$ cat config.mk
export PLATFORM = ihp-sg13g2
export DESIGN_NAME = dcache_controller
export DESIGN_NICKNAME = d
export VERILOG_FILES = /design/src/rtl/dcache_pkg.sv /design/src/rtl/dcache_controller.sv
export SDC_FILE = /design/constraint.sdc
export NUM_CORES = 1
export LEC_CHECK = 0
export ABC_AREA = 1
export CORE_ASPECT_RATIO = 0.6
export CORE_MARGIN = 24
export CORE_UTILIZATION = 50
export CTS_CLUSTER_SIZE = 6
export DETAILED_ROUTE_END_ITERATION = 10
export DONT_BUFFER_PORTS = 1
export HOLD_SLACK_MARGIN = 0.12
export PLACE_DENSITY_LB_ADDON = 0.2
export SLEW_MARGIN = 10
export SYNTH_ARGS = -nofsm -noshare
export SYNTH_HDL_FRONTEND = slang
export SYNTH_SLANG_ARGS = --single-unit
$ cat constraint.sdc
create_clock -name clk -period 2.1 [get_ports clk]
set_input_delay 0.42 -clock clk [delete_from_list [all_inputs] [get_ports clk]]
set_output_delay 0.42 -clock clk [all_outputs]
set_load 0.01 [all_outputs]
$ cat src/rtl/dcache_pkg.sv
// Shared types for the data cache control path.
// State encoding and timer sizing helpers.
package dcache_pkg;

  typedef enum logic [2:0] {
    IDLE,
    LOOKUP,
    WRITEBACK,
    ALLOCATE,
    FLUSH_SCAN,
    FLUSH_WB,
    FLUSH_DONE
  } dcache_state_t;

  function automatic int timer_w(int n);
    return (n > 1) ? $clog2(n) : 1;
  endfunction

  localparam int ACK_TIMEOUT_DEF = 64;
  localparam int TIMER_W = timer_w(ACK_TIMEOUT_DEF);

  function automatic logic is_wait(dcache_state_t s);
    return (s == WRITEBACK) || (s == ALLOCATE) || (s == FLUSH_WB);
  endfunction

endpackage

$ cat src/rtl/dcache_controller.sv
// Direct-mapped dcache control FSM: hit/miss decode,
// write-back/allocate bus sequencing and full-cache flush.
module dcache_controller
  import dcache_pkg::*;
#(
  parameter int SIZE        = 256,
  parameter int INDEX_BITS  = 8,
  parameter int ACK_TIMEOUT = 64
) (
  input  logic                  clk,
  input  logic                  reset,
  input  logic                  read_en,
  input  logic                  write_en,
  input  logic                  cache_hit_i,
  input  logic                  cache_evict_req_i,
  input  logic                  cache_flush_i,
  input  logic [SIZE-1:0]       dirty_vector,
  input  logic                  mem2dcache_ack_i,
  output logic                  cache_line_wr_o,
  output logic                  cache_wrb_req_o,
  output logic                  cache_line_clean_o,
  output logic [INDEX_BITS-1:0] evict_index_o,
  output logic                  dcache2mem_req_o,
  output logic                  dcache2mem_wr_o,
  output logic                  dcache2lsu_ack_o,
  output logic                  flush_done_o,
  output logic                  timeout_err_o
);

  localparam int TW = timer_w(ACK_TIMEOUT);
  localparam logic [INDEX_BITS-1:0] LAST = INDEX_BITS'(SIZE - 1);
  localparam logic [TW-1:0] T_LAST = TW'(ACK_TIMEOUT - 1);

  dcache_state_t state;
  dcache_state_t state_n;

  logic [INDEX_BITS-1:0] idx;
  logic [INDEX_BITS-1:0] idx_n;
  logic [TW-1:0]         timer;
  logic                  flush_pend;
  logic                  lsu_ack_q;
  logic                  err_q;
  logic                  timeout;
  logic                  advance;

  // State register
  always_ff @(posedge clk) begin
    if (reset) begin
      state <= IDLE;
    end else begin
      state <= state_n;
    end
  end

  // Line index, ack timer, pending flush, LSU ack and sticky error
  always_ff @(posedge clk) begin
    if (reset) begin
      idx        <= '0;
      timer      <= '0;
      flush_pend <= 1'b0;
      lsu_ack_q  <= 1'b0;
      err_q      <= 1'b0;
    end else begin
      idx <= idx_n;
      if (state_n != state) begin
        timer <= '0;
      end else if (is_wait(state)) begin
        timer <= timer + 1'b1;
      end
      if (state == IDLE && (cache_flush_i || flush_pend)) begin
        flush_pend <= 1'b0;
      end else if (cache_flush_i && state != IDLE) begin
        flush_pend <= 1'b1;
      end
      lsu_ack_q <= (state == LOOKUP) && cache_hit_i;
      if (timeout) begin
        err_q <= 1'b1;
      end
    end
  end

  // Next state and next flush index
  always_comb begin
    state_n = state;
    idx_n   = idx;
    timeout = 1'b0;
    advance = 1'b0;
    unique case (state)
      IDLE: begin
        if (cache_flush_i || flush_pend) begin
          state_n = FLUSH_SCAN;
        end else if ((read_en || write_en) && !lsu_ack_q) begin
          // LSU still holds its request during the ack cycle
          state_n = LOOKUP;
        end
      end
      LOOKUP: begin
        if (cache_hit_i) begin
          state_n = IDLE;
        end else if (cache_evict_req_i) begin
          state_n = WRITEBACK;
        end else begin
          state_n = ALLOCATE;
        end
      end
      WRITEBACK: begin
        if (mem2dcache_ack_i) begin
          state_n = ALLOCATE;
        end else if (timer == T_LAST) begin
          timeout = 1'b1;
        end
      end
      ALLOCATE: begin
        if (mem2dcache_ack_i) begin
          state_n = LOOKUP;
        end else if (timer == T_LAST) begin
          timeout = 1'b1;
        end
      end
      FLUSH_SCAN: begin
        if (dirty_vector[idx]) begin
          state_n = FLUSH_WB;
        end else begin
          advance = 1'b1;
        end
      end
      FLUSH_WB: begin
        if (mem2dcache_ack_i) begin
          advance = 1'b1;
        end else if (timer == T_LAST) begin
          timeout = 1'b1;
        end
      end
      FLUSH_DONE: begin
        state_n = IDLE;
      end
      default: begin
        state_n = IDLE;
      end
    endcase
    if (advance) begin
      if (idx == LAST) begin
        state_n = FLUSH_DONE;
        idx_n   = '0;
      end else begin
        state_n = FLUSH_SCAN;
        idx_n   = idx + 1'b1;
      end
    end
    if (timeout) begin
      // Aborted flush restarts from line 0 next time
      state_n = IDLE;
      idx_n   = '0;
    end
  end

  // Moore bus/flush outputs plus ack-qualified datapath pulses
  always_comb begin
    cache_line_wr_o    = 1'b0;
    cache_wrb_req_o    = 1'b0;
    cache_line_clean_o = 1'b0;
    dcache2mem_req_o   = 1'b0;
    dcache2mem_wr_o    = 1'b0;
    flush_done_o       = 1'b0;
    unique case (1'b1)
      (state == WRITEBACK),
      (state == FLUSH_WB): begin
        dcache2mem_req_o   = 1'b1;
        dcache2mem_wr_o    = 1'b1;
        cache_wrb_req_o    = 1'b1;
        cache_line_clean_o = mem2dcache_ack_i;
      end
      (state == ALLOCATE): begin
        dcache2mem_req_o = 1'b1;
        cache_line_wr_o  = mem2dcache_ack_i;
      end
      (state == FLUSH_DONE): begin
        flush_done_o = 1'b1;
      end
      default: begin
      end
    endcase
  end

  assign evict_index_o    = idx;
  assign dcache2lsu_ack_o = lsu_ack_q;
  assign timeout_err_o    = err_q;

endmodule

==> results of run 1 <==
## cell usage in the layout, fill, tap and decap left out, types with 3 or more instances in the layout
cell,instances
buf_8,25
nand2b_1,93
nand2_1,144
nor2_1,49
a21oi_1,63
buf_4,11
and2_1,3
nor2_2,7
xnor2_1,5
nor2b_1,21
tiehi,20
inv_1,46
nand2_2,18
a21oi_2,6
o21ai_1,8
inv_4,3
dfrbpq_1,18
buf_2,22
buf_16,4
nor3_2,8
nand3_1,150
nor3_1,14
buf_1,45
## final cells by class
| type | instances | area, um^2 |
|---|---|---|
| Inverter | 50 | 290.3 |
| Timing Repair Buffer | 102 | 1339 |
| Clock buffer | 5 | 117.9 |
| Fill cell | 795 | 5240 |
| Tie cell | 20 | 145.2 |
| Multi-Input combinational cell | 599 | 5280 |
| Sequential cell | 20 | 983.4 |
## what timing repair did
item / in CTS / in global routing
pin swaps: 1 / 44
setup buffers: 1 / 13
setup endpoints to repair: 12 / 11
gates resized for setup: 11 / 79
## worst max-delay path, cell delays in order, from the launching register on
cell	delay (ns)
dfrbpq_2	0.23
inv_4	0.05
nor2_2	0.14
buf_8	0.14
buf_8	0.09
nand2_1	0.07
nand3_1	0.06
nand3_1	0.10
nand3_1	0.06
nand3_1	0.15
nor2_1	0.09
nor2b_1	0.06
nand2_2	0.05
nand2_2	0.06
nand2_2	0.06
nand2_2	0.08
nor2b_2	0.07
nand2_2	0.06
nand2_2	0.03
nand3_1	0.08
buf_4	0.12
nor3_2	0.09
## stage by stage
| step | worst slack (ns) | std cells | TNS (ns) |
|---|---|---|---|
| final | 0.02946 | 796 | 0 |
| after floorplan | 0.4254 | 743 | 0 |
| after detailed placement | -0.1718 | 779 | -1.301 |
| after global routing | -0.1121 | 796 | -0.5756 |
| after CTS | 0.02805 | 785 | 0 |
| after global placement | 0.006999 | 778 | 0 |
## power by group through the flow
stage                     clock network, uW  registers (uW)  logic, uW
after floorplan                           0             553        490
after global placement                    0             557        585
after detailed placement                  0             558        599
after CTS                               276             555        609
after global routing                    293             557        784
final                                   277             556        712
## worst paths after layout
kind                            cells after the start                    endpoint  slack (ns)                           from
worst min-delay path                                2  timeout_err_o$_SDFFE_PP0P_        0.33     timeout_err_o$_SDFFE_PP0P_
worst max register to register                     21       timer[1]$_SDFFE_PP0P_        0.03  evict_index_o[1]$_SDFFE_PP0P_
worst max-delay path                               21       timer[1]$_SDFFE_PP0P_        0.03  evict_index_o[1]$_SDFFE_PP0P_
worst min register to register                      2  timeout_err_o$_SDFFE_PP0P_        0.33     timeout_err_o$_SDFFE_PP0P_
## flip-flops by register name, summed over array words and instances (netlist names)
name and count:
dcache2lsu_ack_o 1, evict_index_o 8, flush_pend 1, state 3, timeout_err_o 1, timer 6
## layer usage
layer	vias to the layer above	GRT usage [%]	wire, um
Metal2	2341	26.15	11740
Metal5	-	0	0
Metal4	0	0.2199	1387
Metal3	256	21.14	13250
Metal1	2488	-	-
## cell families (layout without fill, tap and decap cells)
group                     after synthesis  in the layout
DFF                                    20             20
xor gates and xnor gates                6              6
and+or+nand+nor                       515            515
other                                   1             20
AOI/OAI and AO/OA                      78             78
buffers and inverters                 104            157
==> results.ini, run 1 <==
[status]
outcome = completed

[routing]
drt-total-wl_um = 26390
wire_per_inst_um = 33.15
firstDrtPassIters = 4
drt_iter0_drc = 373
vias_per_cell = 6.388
dr_total_vias = 5085
drcViolationCount = 0
ant_nets = 0

[global_route]
grt_usage_pct = 11.74
grt_pass1_wl_um = 37610
grt_pass1_vias = 5038
grt_overflow_total = 0
grt_max_degree = 9
antenna_found_initial = 0

[critical_path]
start_kind = flip-flop
path_max_fanout = 8
required_ns = 2.11
crit_type = flip-flop to flip-flop
critPathCaptureType = flip-flop
cp_data_arrival_time_ns = 2.08

[synthesis]
synthCells = 724
synth_common_cells = nand2_1, nand3_1, nand2b_1, a21oi_1, nor2_1
yosysUniqueCellTypes = 28
synth_area_leaders = nand3_1, nand2_1, dfrbpq_1, nand2b_1, a21oi_1
yosysSeqAreaShare_pct = 13.68
syn_avg_cell_area_um2 = 9.891
syn_area_um2 = 7161
synth_mux_area_share_pct = 0
ys_ff_latch = 20
synth.largest_area_cell = nand3_1
yosys.area_share.simple_pct = 61.29
yosys_warnings = 1
yosysTopAreaCellShare_pct = 19.00
synth_compound_area_share_pct = 9.906
synth_xor_area_share_pct = 1.216
synthFlopType = dfrbpq_1
synth_comb_area_leader = simple AND/OR/NAND/NOR gates

[pwr]
power_uw = 1545
p_sw_uw = 506.9
internal-power_uw = 1038
ir_drop_mv = 2.763
leakage_uw = 0.3713
combPwrFrac_pct = 46.1
powerDensity_nw_per_um2 = 189.5
switching_share_pct = 32.80
power.share.clock_pct = 17.9
power_frac_seq_pct = 36.0

[clocking]
cts-root-buf = buf_8
cts_max_level = 2
clk_pin_slew_ns = 0.03
cts_sinks = 20
hold_buffers = 0
cts_buffers = 5
ctsLongestPathBuffers = 2
insertion_delay_ns = 0.14
cts_tree = built

[place]
portBuffers = 0
gp_congestion = 0.6639
dpl.hpwl_um = 22930
placed_cell_area_um2 = 7437

[layout]
drive_gt1_share_pct = 13.69
area_growth_pct = 13.88
n_antenna_cell = 0
final_area_um2 = 8156
fin_nets = 1062
final_util_pct = 60.88

[floorplanning]
io-pin-count = 280
num_rows = 23
n_tap_cell = 0
core_area_um2 = 13400
die_w_um = 202.5
die_area_um2 = 28490
start_util_pct = 53.46
dieHeight_um = 140.7

[sta]
finalCriticalPeriod_ns = 2.071
hold_viol = 0
drv_fanout = 0
drv_slew = 0
relSlewSlack_pct = 88.05
clock_skew_ns = 0.003070
fin_crit_sh_pct = 98.60
whs_ns = 0.3277
fmax_mhz = 483.0
rsz0062_at_grt = yes
finalSetupViolCount = 0
tightest_slew_ns = 0.2996

[run]
maxCapViolations = 0

[hold_path]
worstHoldPathType = flip-flop to flip-flop

Power figures use the tool's default switching activity.
==> run 2: changes to the inputs <==
--- a/config.mk
+++ b/config.mk
@@ -14,7 +14,9 @@
 export DONT_BUFFER_PORTS = 1
 export HOLD_SLACK_MARGIN = 0.12
 export PLACE_DENSITY_LB_ADDON = 0.2
-export SLEW_MARGIN = 10
+export REMOVE_ABC_BUFFERS = 1
+export SETUP_SLACK_MARGIN = 0.05
+export SLEW_MARGIN = 20
 export SYNTH_ARGS = -nofsm -noshare
 export SYNTH_HDL_FRONTEND = slang
 export SYNTH_SLANG_ARGS = --single-unit
==> run 2 against run 1 <==
Effect of this change:
- utilization is 0.50 points lower
- total power is 0.87% lower
- setup slack improved by 0.053 ns
- wire length fell by 2.3%
- hold slack worse by 0.0044 ns
- clock power decreased by 2%
- combinational power decreased by 1%
- critical path depth rose by 1
- cell area is 0.82% lower
- non-clock buffer count grew 19
- global-route usage is 0.36 points lower
- die area unchanged
- largest cell class unchanged
- highest routed layer unchanged
==> results.ini, run 2 (synthesis results as in run 1) <==
[status]
outcome = completed

[routing]
drt-total-wl_um = 25790  ; -2.3%
dr_total_vias = 4966  ; -2.3%
vias_per_cell = 6.093  ; -4.6%
drt_iter0_drc = 301  ; -19%
drcViolationCount = 0  ; unchanged
ant_nets = 0  ; unchanged
firstDrtPassIters = 4  ; unchanged
wire_per_inst_um = 31.65  ; -4.5%

[clocking]
hold_buffers = 0  ; unchanged
cts-root-buf = buf_8
clk_pin_slew_ns = 0.03  ; about the same
insertion_delay_ns = 0.14  ; about the same
cts_sinks = 20  ; unchanged
ctsLongestPathBuffers = 2  ; unchanged
cts_buffers = 5  ; unchanged
cts_tree = built
cts_max_level = 2  ; unchanged

[critical_path]
cp_data_arrival_time_ns = 2.03  ; -0.05 ns
crit_chain = buf_8, buf_1, buf_1, nand2b_1, nand3_1, nand3_1, nand2_1, nand2_1, nand3_1, nand3_1, nand3_1, nand2_2, nand2_2, nand2_2, nand2_2, nand2_2, nand2_2, nand2_2, nand2_2, nand2_2, buf_2, nor3_2
reg2reg_to = timer[5]$_SDFFE_PP0P_
critPathCaptureType = flip-flop
start_kind = flip-flop
crit_top_cell = nand2_2
reg2reg_slack_ns = 0.08  ; +0.05 ns
crit_family = simple AND/OR/NAND/NOR gates
reg2reg_depth = 22  ; +4.8%
path_max_fanout = 7  ; -1
crit_type = flip-flop to flip-flop
required_ns = 2.11  ; about the same
reg2reg_from = evict_index_o[0]$_SDFFE_PP0P_
crit_slowest_cell = dfrbpq_2
max_stage_delay_ns = 0.26  ; +0.03 ns
path_buf_inv = 4  ; unchanged

[layout]
final_util_pct = 60.38  ; -0.50 points
drive_gt1_share_pct = 12.15  ; -1.5 points
fin_cells = 815  ; +2.4%
fin_nets = 1081  ; +1.8%
layout_common_cells = nand3_1, nand2_1, nand2b_1
largest_reg_flops = 8  ; unchanged
area_growth_pct = 12.95
layout.cells.most_common = nand3_1
n_antenna_cell = 0  ; unchanged

[floorplanning]
start_util_pct = 53.46  ; unchanged
io-pin-count = 280  ; unchanged
dieHeight_um = 140.7  ; unchanged
n_tap_cell = 0  ; unchanged
die_area_um2 = 28490  ; unchanged
core_area_um2 = 13400  ; unchanged
num_rows = 23  ; unchanged
die_w_um = 202.5  ; unchanged

[sta]
hold_viol = 0  ; unchanged
drv_slew = 0  ; unchanged
fmax_mhz = 495.7  ; +2.6%
clock_skew_ns = 0.003908  ; +0.0008375 ns
rsz0062_at_grt = yes
fin_crit_sh_pct = 96.05  ; -2.5 points
relSlewSlack_pct = 90.78  ; +2.7 points
drv_fanout = 0  ; unchanged
finalSetupViolCount = 0  ; unchanged
tightest_slew_ns = 0.2312  ; -0.06844 ns
finalCriticalPeriod_ns = 2.017  ; -0.05338 ns

[global_route]
grt_pass1_wl_um = 36660  ; -2.5%
grt_pass1_vias = 4982  ; -1.1%
grt_max_degree = 9  ; unchanged
grt_usage_pct = 11.38  ; -0.36 points
grt_overflow_total = 0  ; unchanged
antenna_found_initial = 0  ; unchanged

[place]
gp_congestion = 0.6709  ; +1.1%
dp_cells = 789  ; +1.3%
portBuffers = 0  ; unchanged
dpl.hpwl_um = 22390  ; -2.3%

[hold_path]
whs_endpoint = timeout_err_o$_SDFFE_PP0P_
worstHoldPathType = flip-flop to flip-flop
min-delay-start = timeout_err_o$_SDFFE_PP0P_
hold_depth = 2  ; unchanged

[pwr]
ir_drop_mv = 2.426  ; -12%
power.share.clock_pct = 17.7  ; -0.2 points
power_frac_seq_pct = 36.5  ; +0.5 points
powerDensity_nw_per_um2 = 189.4  ; about the same
p_sw_uw = 492.5  ; -2.8%
switching_share_pct = 32.15  ; -0.65 points
leakage_uw = 0.3656  ; -1.6%
internal-power_uw = 1039  ; about the same
combPwrFrac_pct = 45.8  ; -0.3 points

[run]
maxCapViolations = 0  ; unchanged

## run 2: worst max path at each step
stage / from / end / slack, ns / cells after the start
2_1_floorplan: evict_index_o[0]$_SDFFE_PP0P_ / timer[0]$_SDFFE_PP0P_ / -0.81 / 20
3_3_place_gp: evict_index_o[0]$_SDFFE_PP0P_ / timer[2]$_SDFFE_PP0P_ / 0.03 / 21
3_5_place_dp: evict_index_o[0]$_SDFFE_PP0P_ / timer[5]$_SDFFE_PP0P_ / -0.02 / 21
4_1_cts: evict_index_o[1]$_SDFFE_PP0P_ / timer[2]$_SDFFE_PP0P_ / 0.06 / 21
5_1_grt: evict_index_o[0]$_SDFFE_PP0P_ / timer[5]$_SDFFE_PP0P_ / -0.05 / 22
6_report: evict_index_o[0]$_SDFFE_PP0P_ / timer[5]$_SDFFE_PP0P_ / 0.08 / 22
## run 2: worst min-delay path: stages (launching register included)
cell	delay, ns
dfrbpq_1	0.20
inv_1	0.04
a21oi_1	0.05
## run 2: per-stage QoR
step | cell area (um^2) | setup slack (ns) | total power (uW) | setup TNS (ns) | hold slack (ns)
after floorplan | 6601 | -0.8141 | 967.8 | -10.83 | 0.2928
after global placement | 7506 | 0.03233 | 1151 | 0 | 0.3225
after detailed placement | 7506 | -0.02371 | 1165 | -0.09167 | 0.3239
after CTS | 7642 | 0.05979 | 1445 | 0 | 0.3293
after global routing | 8089 | -0.05207 | 1620 | -0.2968 | 0.3277
final | 8089 | 0.08285 | 1532 | 0 | 0.3233
## run 2: final cells by class
type                    count  area [um^2]
fillers                   819         5307
multi-input cells         599         5240
repair buffers            121         1301
flip-flops and latches     20        985.2
inverters                  50        299.4
tie cells                  20        145.2
clock buffers               5        117.9
## run 2: what timing repair did
action | 4_1_cts | 5_1_grt
setup buffers | 1 | 20
pin swaps | 1 | 19
endpoints found under the setup margin | 11 | 13
gates resized for setup | 4 | 64
hold endpoints to repair | 0 | 0
## run 2: power by group through the flow
| stage | combinational, uW | clock [uW] | sequential (uW) |
|---|---|---|---|
| 2_1_floorplan | 378 | 0 | 590 |
| 3_3_place_gp | 593 | 0 | 558 |
| 3_5_place_dp | 606 | 0 | 559 |
| 4_1_cts | 612 | 278 | 555 |
| 5_1_grt | 770 | 291 | 560 |
| 6_report | 702 | 272 | 559 |
## run 2: metal layers
layer	wire length [um]	GRT usage, %
Metal3	13800	21.80
Metal5	0	0
Metal4	940	0.2199
Metal2	11050	23.63
